--- src/rtl/cpu_sequencer.sv ---
// Eight-phase instruction timing for the VeriRISC CPU, with run/halt control and a retired-instruction counter.
// Build option: define SEQ_STEP_EN to add single-instruction stepping through the STEP state.
//
//   state  | meaning
//   IDLE   | after reset; phase held at 0, strobes low
//   RUN    | free-running instruction phases; halts only at the 7->0 boundary
//   STEP   | runs one instruction, then HALTED (SEQ_STEP_EN builds only)
//   HALTED | stopped by the CPU's halt, or after a step; phase held at 0
module cpu_sequencer #(
  parameter int CNT_W     = 16,
  parameter int ALU_PHASE = 6
) (
  input  logic             clk,
  input  logic             rst_,
  input  logic             start,
  input  logic             halt,
  input  logic             step,
  input  logic             clr_cnt,
  output logic             fetch,
  output logic             cntrl_clk,
  output logic             alu_clk,
  output logic [2:0]       phase,
  output logic             running,
  output logic [CNT_W-1:0] instr_cnt
);

  typedef enum logic [1:0] {IDLE, RUN, STEP, HALTED} state_t;

  localparam logic [2:0] ALU_P = 3'(ALU_PHASE);

  state_t     state, state_nxt;
  logic [2:0] phase_nxt;
  logic       run_now, run_nxt, retire;
  logic       fetch_nxt, cntrl_nxt, alu_nxt;

`ifndef SEQ_STEP_EN
  logic unused_step;
  assign unused_step = step;
`endif

  always_ff @(posedge clk or negedge rst_) begin
    if (!rst_) begin
      state     <= IDLE;
      phase     <= 3'd0;
      fetch     <= 1'b0;
      cntrl_clk <= 1'b0;
      alu_clk   <= 1'b0;
      running   <= 1'b0;
    end else begin
      state     <= state_nxt;
      phase     <= phase_nxt;
      fetch     <= fetch_nxt;
      cntrl_clk <= cntrl_nxt;
      alu_clk   <= alu_nxt;
      running   <= run_nxt;
    end
  end

  always_comb begin
    state_nxt = state;
    unique case (state)
      IDLE, HALTED: begin
        if (start && !halt)
          state_nxt = RUN;
`ifdef SEQ_STEP_EN
        else if (step && !halt)
          state_nxt = STEP;
`endif
      end
      RUN:
        if (phase == 3'd7 && halt)
          state_nxt = HALTED;
`ifdef SEQ_STEP_EN
      STEP:
        if (phase == 3'd7)
          state_nxt = HALTED;
`endif
      default: state_nxt = IDLE;
    endcase
  end

  // Strobes decode the phase being entered so they switch on the same edge as phase.
  always_comb begin
    run_now   = (state == RUN) || (state == STEP);
    run_nxt   = (state_nxt == RUN) || (state_nxt == STEP);
    phase_nxt = (run_now && run_nxt) ? phase + 3'd1 : 3'd0;
    fetch_nxt = run_nxt && !phase_nxt[2];
    cntrl_nxt = run_nxt && phase_nxt[0];
    alu_nxt   = run_nxt && (phase_nxt == ALU_P);
    retire    = run_now && (phase == 3'd7);
  end

  // Clear takes priority over a coincident retirement; count saturates at all-ones.
  always_ff @(posedge clk or negedge rst_) begin
    if (!rst_)
      instr_cnt <= '0;
    else if (clr_cnt)
      instr_cnt <= '0;
    else if (retire && (instr_cnt != {CNT_W{1'b1}}))
      instr_cnt <= instr_cnt + CNT_W'(1);
  end

endmodule

--- config.mk ---
export PLATFORM = asap7
export DESIGN_NAME = cpu_sequencer
export DESIGN_NICKNAME = d
export VERILOG_FILES = /design/src/rtl/cpu_sequencer.sv
export SDC_FILE = /design/constraint.sdc
export NUM_CORES = 1
export LEC_CHECK = 0
export BUFFER_PORTS_ARGS = -buffer_cell BUFx2_ASAP7_75t_R
export CAP_MARGIN = 30
export CORE_MARGIN = 1.5
export CORE_UTILIZATION = 59
export CORNER = BC
export DETAILED_ROUTE_END_ITERATION = 16
export GPL_TIMING_DRIVEN = 1
export MAX_ROUTING_LAYER = M5
export PLACE_DENSITY = 0.83
export SLEW_MARGIN = 20
export SYNTH_ARGS = -nofsm -noshare
export SYNTH_HDL_FRONTEND = slang
export SYNTH_SLANG_ARGS = --single-unit
--- constraint.sdc ---
# times in ps, capacitances in fF
create_clock -name clk -period 460 [get_ports clk]
set_input_delay 46 -clock clk [delete_from_list [all_inputs] [get_ports clk]]
set_output_delay 46 -clock clk [all_outputs]
set_load 0.5 [all_outputs]
---- After elaboration in Yosys (flattened, before gate mapping) ----
Cells that the tools add are included.
storage, ports and cells
  word-level logic and storage cells ...... 38
  register bits ........................... 25
  output and inout bits ................... 23
cells by class
  reduce and logical (&&, ||, !) cells .... 15
  equal/unequal tests ..................... 8
  add/subtract/negate cells ............... 2
  multiplexer cells ....................... 6
operators with widths
  operator                                                                count
  16-bit 2-to-1 mux                                                       2
  16-bit by 1-bit adder with 16-bit output (second input constant)        1
  16-bit != test (second input constant)                                  1
  1-bit logical AND                                                       8
  2-bit equality test (second input constant)                             3
  3-bit equality test (second input constant)                             2
  2-bit by 1-bit equality test with 1-bit output (second input constant)  2
  2-bit 2-to-1 mux                                                        2
  2-bit case mux with 2 select lines                                      1
  3-bit by 1-bit adder with 3-bit output (second input constant)          1
  3-bit 2-to-1 mux                                                        1
  1-bit logical NOT                                                       2
  2-bit logical NOT                                                       1
  1-bit logical OR                                                        2
  2-bit nonzero test                                                      1
  2-bit OR reduction                                                      1

---- Longest topological paths before layout ----
Gate-level depths: netlist (run 1).
  word-level depth ........................ 10
  gate-level depth with buffers ........... 7

---- Worst setup path before layout (run 1) ----
Ideal clock, no wire load.
  path type ............................... flip-flop to flip-flop
  start point ............................. register instr_cnt[0]
  end point ............................... register instr_cnt[5]
  arrival ................................. 199.4 ps
  period minus slack after synthesis ...... 205.4 ps
  path buffers ............................ 2
  cell stages (with the launch flop) ...... 8
  data required time ...................... 454.1 ps
  library setup time ...................... 5.9 ps
  setup slack ............................. 254.6 ps
  path through ............................ DFFASRHQNx1 > OR5x1 > BUFx6f > OR2x2 > OAI21x1 > BUFx6f > OAI21x1 > OA211x2
between the ends
  word-level cells in the longest chain between the ends .. 3
RTL lines
  what                                                                               line     source
  start, declared                                                                    24       output logic [CNT_W-1:0] instr_cnt
  start signal, assigned                                                             100      instr_cnt <= instr_cnt + CNT_W'(1);
  16-bit by 1-bit adder with 16-bit output / 16-bit != test (equally long branches)  100, 99
  16-bit 2-to-1 mux / 1-bit logical AND (equally long branches)                      99       else if (retire && (instr_cnt != {CNT_W{1'b1}}))
  16-bit 2-to-1 mux / 2-bit nonzero test (equally long branches)                     --
Parallel ways exist; a longest one is shown, timed or not. The select of a mux whose other input is x is not followed.
A chain may end at the register's enable or synchronous reset.

---- Final worst setup path (run 1) ----
  start point ............................. register instr_cnt[0]
  end point ............................... register instr_cnt[0]
Same word-level chain as after synthesis.

==> flow_summary.toml, run 1 <==
[setup_path]
worstSetupPathType = "flop to flop"
crit_buf_inv = 0
critPathCaptureType = "flop"
ff2ff_path_depth = 5
startpoint_type = "flop"
required_ps = 486
rr_startpoint = "instr_cnt[0]"
reg2reg_to = "instr_cnt[0]"
crit_chain = "OR5x1 > OR2x2 > OAI21x1 > XNOR2x2 > AND2x2"
crit_family = "simple AND/OR/NAND/NOR gates"
slowest_stage = "OR5x1"
rrSetupSlack_ps = 210
crit_fanout = 17
crit_path_max_incr_delay_ps = 59
critPathArrivalTime_ps = 276

[detailed_routing]
firstDrtPassIters = 3
drtIter0Drc = 25
vias = 1276
drcViolationCount = 0
wire_per_inst_um = 1.52
vias_per_cell = 5.93
wl_um = 327
final_antenna_net_count = 0

[cts]
cts_buffers = 3
path_clk_slew_ps = 28
clock_path_buffers = 2
cts_root_buffer = "BUFx2"
htreeDepth = 1
ctsResizeCount = 0
cts_hold_buf = 0
cts_sinks = 24
clock_latency_ps = 35
cts_tree = "built"
postCtsSetupBuffers = 0

[placement]
port_buffers = 27
post-place-cells = 212
hpwlAfterDp_um = 258
gp_congestion = 0.550
placed_cell_area_um2 = 22.5
pre_cts_slack_ps = 214

[global_routing]
track_usage_pct = 7.18
grt_pass1_wl_um = 554
grt_pass1_vias = 1228
grt_max_degree = 25
grt_overflow = 0

[die]
die_y_um = 8.67
die_w_um = 8.67
ios = 29
dieArea_um2 = 75.1
fp.coreArea_um2 = 30.3
initial_core_util_pct = 62.5
rows = 20

[run]
cap_viol_max_count = 0

[sta]
period_needed_ps = 250
setup_violations = 0
finalCritPeriodShare_pct = 54.3
maxSlewHeadroom_pct = 69.1
finalWorstSetupSlack_ps = 210
clock-skew-final_ps = 2.73
tightestPinTransition_ps = 98.8
timing.fmax_mhz = 4000
hold_viol_final = 0
rsz0062_at_grt = "false"
finalMaxSlewViolations = 0
setup-tns-final_ps = 0

[pwr]
leakage_nw = 10.7
ir_worst_vdd_v = 0.00425
p_per_area_nw_per_um2 = 8690

[logic_synthesis]
post_synth_inst_count = 128
synth_cell_types = 29
synth_area_um2 = 18.9
synth-main-ff-cell = "DFFASRHQNx1"
ys_warn_count = 1
synth_area_per_cell_um2 = 0.148
synth-seq-area-share_pct = 48.0
async_flop_share_pct = 100
synth_seq_cells = 24

[layout]
layout.cells.non_filler = 215
diodes = 0
num-nets-final = 183
finalInstanceArea_um2 = 22.7
fillers = 164
drive_gt1_share_pct = 34.9
syn2layout_area_growth_pct = 19.9

[run_status]
status = "complete, no violations"

[hold_path]
hold_class = "primary input to async pin"
per-layer routing:
layer / track usage (%) / wire length [µm] / vias to the layer above
M7: - / 0 / -
M6: - / 0 / 0
M5: 2.06 / 13 / 0
M4: 2.45 / 34 / 16
M3: 10.7 / 161 / 71
M2: 11.9 / 118 / 689
M1: - / - / 500
how the worst max path moves through the flow:
stage	start	end	slack [ps]	depth (start not counted)
4_1_cts	instr_cnt[0]	instr_cnt[0]	212	5
3_5_place_dp	instr_cnt[0]	instr_cnt[0]	214	5
3_3_place_gp	instr_cnt[0]	instr_cnt[0]	217	5
2_1_floorplan	instr_cnt[0]	instr_cnt[5]	255	7
5_1_grt	instr_cnt[0]	instr_cnt[0]	204	5
6_report	instr_cnt[0]	instr_cnt[0]	210	5
through the flow:
step	hold slack (ps)	util, %	power, mW
finish	16.9	74.9	0.197
global route	15.6	74.9	0.205
CTS	18.4	74.9	0.198
detailed placement	44.1	74.2	0.168
global placement	44.1	74.2	0.167
floorplan	29.1	-	0.153
power by group:
group,switching (mW),internal (mW)
clock,0.0223,0.00898
sequential,0.0149,0.0727
combinational,0.0366,0.0419
final cells by class:
type | instances | area (µm²) | area share (%)
sequential | 24 | 9.10 | 40.1
clock buffer | 3 | 0.219 | 0.963
multi-input combinational | 71 | 8.08 | 35.6
timing repair buffer | 27 | 1.97 | 8.66
tap | 40 | 1.17 | 5.13
tie | 24 | 1.05 | 4.62
inverter | 26 | 1.14 | 5.01
cell families after synthesis:
kind of cell / count (synthesis) / synth area share [%]
other: 1 / 0.231
adder cells (fa/ha/maj): 1 / 0.693
AO/OA/AOI/OAI: 24 / 15.2
XOR/XNOR: 6 / 5.08
flip-flops: 24 / 48.0
AND/OR/NAND/NOR: 40 / 21.7
buffers and inverters: 32 / 9.08
layout by cell type (no fill, tap or decap):
| cell type | count |
|---|---|
| BUFx2 | 30 |
| INVx1 | 26 |
| DFFASRHQNx1 | 24 |
| TIEHIx1 | 24 |
| AND2x2 | 7 |
| OAI21x1 | 7 |
| AND3x1 | 6 |
| OA211x2 | 6 |
| OR5x1 | 5 |
| AO21x1 | 4 |
| XNOR2x2 | 4 |
| NOR2x1 | 3 |
| OR2x2 | 3 |
| OR4x1 | 3 |
| AOI211x1 | 3 |
| XOR2x2 | 2 |
| OR3x4 | 2 |
| OR2x4 | 2 |
| NOR3x1 | 2 |
| AND5x1 | 2 |
| AOI21x1 | 2 |
| OR3x2 | 2 |
| OR3x1 | 1 |
| OA21x2 | 1 |
| MAJx2 | 1 |
| AOI22x1 | 1 |
| AND4x1 | 1 |
| OR4x2 | 1 |
synth_stat cells (all sizes together), types with 2 or more instances:
cell | number | area, µm²
INV | 26 | 1.14
NOR2 | 3 | 0.262
AND2 | 7 | 0.612
AOI21 | 2 | 0.233
NOR3 | 2 | 0.321
OAI21 | 7 | 0.816
OR4 | 4 | 0.423
AND5 | 2 | 0.233
OR2 | 5 | 0.496
AOI211 | 3 | 0.525
XOR2 | 2 | 0.321
OR3 | 5 | 0.554
XNOR2 | 4 | 0.642
AO21 | 4 | 0.350
DFFASRHQN | 24 | 9.10
BUF | 6 | 0.583
OR5 | 5 | 0.583
OA211 | 6 | 0.700
AND3 | 6 | 0.525
flip-flops by register name, summed over array words and instances, names as in the netlist:
register,count
alu_clk,1
fetch,1
state,2
phase,2
cntrl_clk,1
running,1
instr_cnt,16
(Power assumes the default switching activity.)
==> inputs of run 2 (changes only) <==
--- a/config.mk
+++ b/config.mk
@@ -8,12 +8,12 @@
 export BUFFER_PORTS_ARGS = -buffer_cell BUFx2_ASAP7_75t_R
 export CAP_MARGIN = 30
 export CORE_MARGIN = 1.5
-export CORE_UTILIZATION = 59
+export CORE_UTILIZATION = 49
 export CORNER = BC
 export DETAILED_ROUTE_END_ITERATION = 16
 export GPL_TIMING_DRIVEN = 1
 export MAX_ROUTING_LAYER = M5
-export PLACE_DENSITY = 0.83
+export PLACE_DENSITY = 0.74
 export SLEW_MARGIN = 20
 export SYNTH_ARGS = -nofsm -noshare
 export SYNTH_HDL_FRONTEND = slang
==> constraint.sdc (replaced) <==
# times in ps, capacitances in fF
create_clock -name clk -period 200 [get_ports clk]
set_input_delay 20 -clock clk [delete_from_list [all_inputs] [get_ports clk]]
set_output_delay 20 -clock clk [all_outputs]
set_load 0.5 [all_outputs]
==> run 2 against run 1 <==
  * Critical path type unchanged
  * Clock power grew to 3.1 times the previous value
  * Sequential power is 110% higher
  * Via count is 14% higher
  * Cell area is 14% higher
  * Non-clock buffer count is 31 higher
  * Core utilization is 3.9 points lower
  * Register-to-register slack worse by 210 ps
  * Largest power group is now combinational logic
  * Critical path depth is 1 higher
  * Setup slack worse by 210 ps
  * Cell count is 17% higher
  * Worst hold slack worse by 13 ps
  * Largest cell class unchanged
  * Clock-buffer cell count is 1 higher
==> flow_summary.toml, run 2 (synthesis results as in run 1) <==
[cts]
clock_latency_ps = 36
path_clk_slew_ps = 30
htreeDepth = 1
clock_path_buffers = 2
cts_root_buffer = "BUFx2"
cts_sinks = 24
cts_buffers = 3
cts_tree = "built"

[setup_path]
critPathArrivalTime_ps = 231
crit_chain = "OR5x1 > OR2x2 > OAI21x1 > BUFx3 > OAI21x1 > OA211x2"
worstSetupPathType = "flop to flop"
startpoint_type = "flop"
slowest_stage = "DFFASRHQNx1"
cp_common_cell = "OAI21x1"
critPathCaptureType = "flop"
crit_path_max_incr_delay_ps = 47
crit_fanout = 7
crit_buf_inv = 1
required_ps = 233
crit_family = "simple AND/OR/NAND/NOR gates"

[detailed_routing]
wire_per_inst_um = 1.52
vias_per_cell = 5.79
vias = 1453
firstDrtPassIters = 2
wl_um = 381
drtIter0Drc = 28
drcViolationCount = 0
final_antenna_net_count = 0

[global_routing]
grt_max_degree = 25
grt_pass1_vias = 1420
grt_overflow = 0
grt_pass1_wl_um = 639
track_usage_pct = 7.37

[placement]
port_buffers = 27
gp_congestion = 0.538
hpwlAfterDp_um = 301
pre_cts_slack_ps = -2.01

[sta]
tightestPinTransition_ps = 79.9
finalMaxSlewViolations = 0
setup_violations = 0
finalCritPeriodShare_pct = 98.5
timing.fmax_mhz = 5070
finalWorstSetupSlack_ps = 2.95
period_needed_ps = 197
hold_viol_final = 0
clock-skew-final_ps = 3.32
rsz0062_at_grt = "true"
maxSlewHeadroom_pct = 75.0
setup-tns-final_ps = 0

[layout]
mostFrequentLayoutCells = "BUFx2, INVx1, BUFx3, DFFASRHQNx1, TIEHIx1"
syn2layout_area_growth_pct = 37.1
multi_input_area_um2 = 8.19
drive_gt1_share_pct = 45.4
regMostFlops = "instr_cnt"
diodes = 0
layout_commonest_cell = "BUFx2"
largest_reg_flops = 16
seqCellArea_um2 = 9.10
num-nets-final = 214
fillers = 196
top_regs = "instr_cnt: 16 flops, phase: 2 flops, state: 2 flops"

[run_status]
status = "complete, no violations"

[pwr]
p_per_area_nw_per_um2 = 20500
ir_worst_vdd_v = 0.00817
leakage_nw = 15.5

[die]
fp.coreArea_um2 = 36.6
die_y_um = 9.22
dieArea_um2 = 85.0
initial_core_util_pct = 51.8
ios = 29
die_w_um = 9.22
rows = 22

[run]
cap_viol_max_count = 0

[hold_path]
hold_class = "primary input to flop"
[run 2: where the power goes]
group / internal, mW / leakage [nW] / switching (mW)
registers: 0.167 / 2.53 / 0.0198
clock network: 0.0431 / 0.283 / 0.0545
logic: 0.135 / 12.7 / 0.113
total: 0.345 / 15.5 / 0.187
[run 2: through the flow]
step	cells	hold slack, ps	util, %	cell area [µm²]	total power, mW
after floorplan	151	3.10	-	19.9	0.351
after global placement	237	33.2	66.9	24.5	0.412
after detailed placement	237	33.5	66.9	24.5	0.419
after CTS	245	1.89	69.0	25.2	0.519
after global routing	251	2.91	71.0	26.0	0.552
final	251	3.64	71.0	26.0	0.532
[run 2: final timing paths]
check / from / endpoint / slack [ps] / cells after the start
worst max-delay path: instr_cnt[3] / instr_cnt[5] / 3 / 6
worst min-delay path: clr_cnt / instr_cnt[15] / 4 / 3
worst max register to register: instr_cnt[3] / instr_cnt[5] / 3 / 6
worst min register to register: instr_cnt[15] / instr_cnt[15] / 51 / 2
max in group asynchronous: rst_ / instr_cnt[11] / 167 / 3
min in group asynchronous: rst_ / instr_cnt[10] / 10 / 3
[run 2: routing by layer]
layer	global-route usage (%)	up-vias	wire [µm]
M7	-	-	0
M6	-	0	0
M5	2.15	0	17
M4	1.28	20	26
M3	11.9	87	199
M2	12.0	783	138
M1	-	563	-
[run 2: timing repair]
item / CTS / global route
hold buffers: 2 / 1
endpoints found under the setup margin: 5 / 10
pin swaps: 2 / 7
resized for setup: 0 / 5
endpoints found under the hold margin: 29 / 2
setup buffers: 2 / 5
[run 2: layout make-up]
cell class                 count  share of cell area, %
inverter                      26                   4.38
clock buffer                   4                   1.52
tap                           44                   4.94
multi-input combinational     71                   31.6
tie                           24                   4.04
timing repair buffer          58                   18.5
sequential                    24                   35.0
[run 2: tightest hold or removal path: stages]
cell     delay (ps)
BUFx2            10
BUFx2            18
AOI21x1           7
==> inputs of run 3 (changes only) <==
--- a/config.mk
+++ b/config.mk
@@ -14,6 +14,7 @@
 export GPL_TIMING_DRIVEN = 1
 export MAX_ROUTING_LAYER = M5
 export PLACE_DENSITY = 0.74
+export REMOVE_ABC_BUFFERS = 1
 export SLEW_MARGIN = 20
 export SYNTH_ARGS = -nofsm -noshare
 export SYNTH_HDL_FRONTEND = slang
==> run 3 against run 2 <==
  * Flip-flop and latch count unchanged
  * Clock skew increased by 0.32 ps
  * Clock power decreased by 17%
==> flow_summary.toml, run 3 (synthesis results as in run 1) <==
[run_status]
status = "complete, no violations"

[setup_path]
critPathCaptureType = "flop"
crit_path_max_incr_delay_ps = 47
crit_buf_inv = 1
reg2reg_to = "instr_cnt[12]"
slowest_stage = "DFFASRHQNx1"
critPathArrivalTime_ps = 224
ff2ff_path_depth = 6
worstSetupPathType = "flop to flop"
crit_fanout = 8
startpoint_type = "flop"
required_ps = 224
rrSetupSlack_ps = 0.4
rr_startpoint = "instr_cnt[1]"
crit_family = "simple AND/OR/NAND/NOR gates"
crit_chain = "OR5x1 > OR2x2 > OAI21x1 > BUFx6f > OR3x2 > OA211x2"

[placement]
port_buffers = 27
hpwlAfterDp_um = 291
gp_congestion = 0.535
pre_cts_slack_ps = -2.90
placed_cell_area_um2 = 24.7

[detailed_routing]
final_antenna_net_count = 0
vias = 1420
m4WireLength_um = 27
wire_per_inst_um = 1.52
drtIter0Drc = 20
drcViolationCount = 0
firstDrtPassIters = 3
wl_um = 380
m2_length_um = 148
vias_per_cell = 5.68
m3_wirelength_um = 188

[sta]
setup_violations = 0
setup-tns-final_ps = 0
finalCritPeriodShare_pct = 99.8
timing.fmax_mhz = 5010
period_needed_ps = 200
finalWorstSetupSlack_ps = 0.353
finalMaxSlewViolations = 0
holdWs_ps = 0.830
rsz0062_at_grt = "true"
maxSlewHeadroom_pct = 76.6
tightestPinTransition_ps = 74.8
clock-skew-final_ps = 3.64
hold_viol_final = 0

[run]
cap_viol_max_count = 0

[layout]
diodes = 0
mostFrequentLayoutCells = "BUFx2, INVx1, BUFx3, DFFASRHQNx1, TIEHIx1"
finalInstanceArea_um2 = 26.2
syn2layout_area_growth_pct = 38.2
regMostFlops = "instr_cnt"
seqCellArea_um2 = 9.10
num-nets-final = 213
fillers = 191
fin_util_pct = 71.6
layout_commonest_cell = "BUFx2"
multi_input_area_um2 = 8.63
top_regs = "instr_cnt: 16 flops, phase: 2 flops, state: 2 flops"
largest_reg_flops = 16
drive_gt1_share_pct = 47.1

[global_routing]
track_usage_pct = 7.10
grt_pass1_vias = 1322
grt_overflow = 0
grt_pass1_wl_um = 608
grt_max_degree = 25

[cts]
path_clk_slew_ps = 32
cts_sinks = 24
clock_latency_ps = 37
htreeDepth = 1
cts_tree = "built"
cts_root_buffer = "BUFx2"
clock_path_buffers = 2
cts_buffers = 3

[die]
rows = 22
ios = 29
die_y_um = 9.22
dieArea_um2 = 85.0
initial_core_util_pct = 51.8
fp.coreArea_um2 = 36.6
die_w_um = 9.22

[pwr]
leakage_nw = 15.2
ir_worst_vdd_v = 0.00805
p_per_area_nw_per_um2 = 19100

[hold_path]
hold_class = "primary input to async pin"
## run 3: cell types whose count changed in the layout (fill, tap and decap cells not counted)
cell,change
AND3x1,-1
NOR3x2,+1
BUFx2,-1
BUFx6f,-1
AND3x2,+1
AND5x2,+2
AND2x2,+1
BUFx3,+1
INVx3,+1
AND5x1,-2
BUFx8,-1
NOR3x1,-1
AND2x4,-1
## run 3: repair_timing
| item | CTS | global route |
|---|---|---|
| endpoints found under the setup margin | 2 | 8 |
| gates cloned | 0 | 1 |
| pin swaps | 4 | 2 |
| setup buffers | 0 | 5 |
| resized for setup | 3 | 3 |
| endpoints found under the hold margin | 29 | 0 |
| hold buffers | 2 | 0 |
## run 3: per-layer routing
metal  vias to the layer above  global-route usage, %  share of wire [%]
M1                         560                      -                  -
M2                         765                   12.0                 39
M3                          78                   10.6                 49
M4                          17                   1.61                7.1
M5                           0                   2.40                4.2
M6                           0                      -                  0
M7                           -                      -                  0
## run 3: how the worst max path moves through the flow
stage,from,end,depth (start not counted)
CTS,instr_cnt[3],instr_cnt[0],6
finish,instr_cnt[1],instr_cnt[12],6
global placement,instr_cnt[0],instr_cnt[14],6
detailed placement,instr_cnt[3],instr_cnt[14],6
floorplan,instr_cnt[0],instr_cnt[0],5
global route,instr_cnt[1],instr_cnt[12],6
## run 3: layout make-up
cell class,count,area share [%]
flip-flops and latches,24,34.8
multi-input cells,71,33.0
repair buffers,57,17.9
well taps,44,4.90
inverters,26,4.35
tie cells,24,4.01
clock buffers,3,0.836
clock inverters,1,0.279
## run 3: stage by stage
step	cells	power [mW]
floorplan	145	0.335
global placement	238	0.411
detailed placement	238	0.416
CTS	244	0.495
global route	250	0.519
finish	250	0.500
## run 3: power breakdown
part           internal, mW  switching [mW]
registers             0.167          0.0187
clock network        0.0235          0.0573
logic                 0.125           0.108
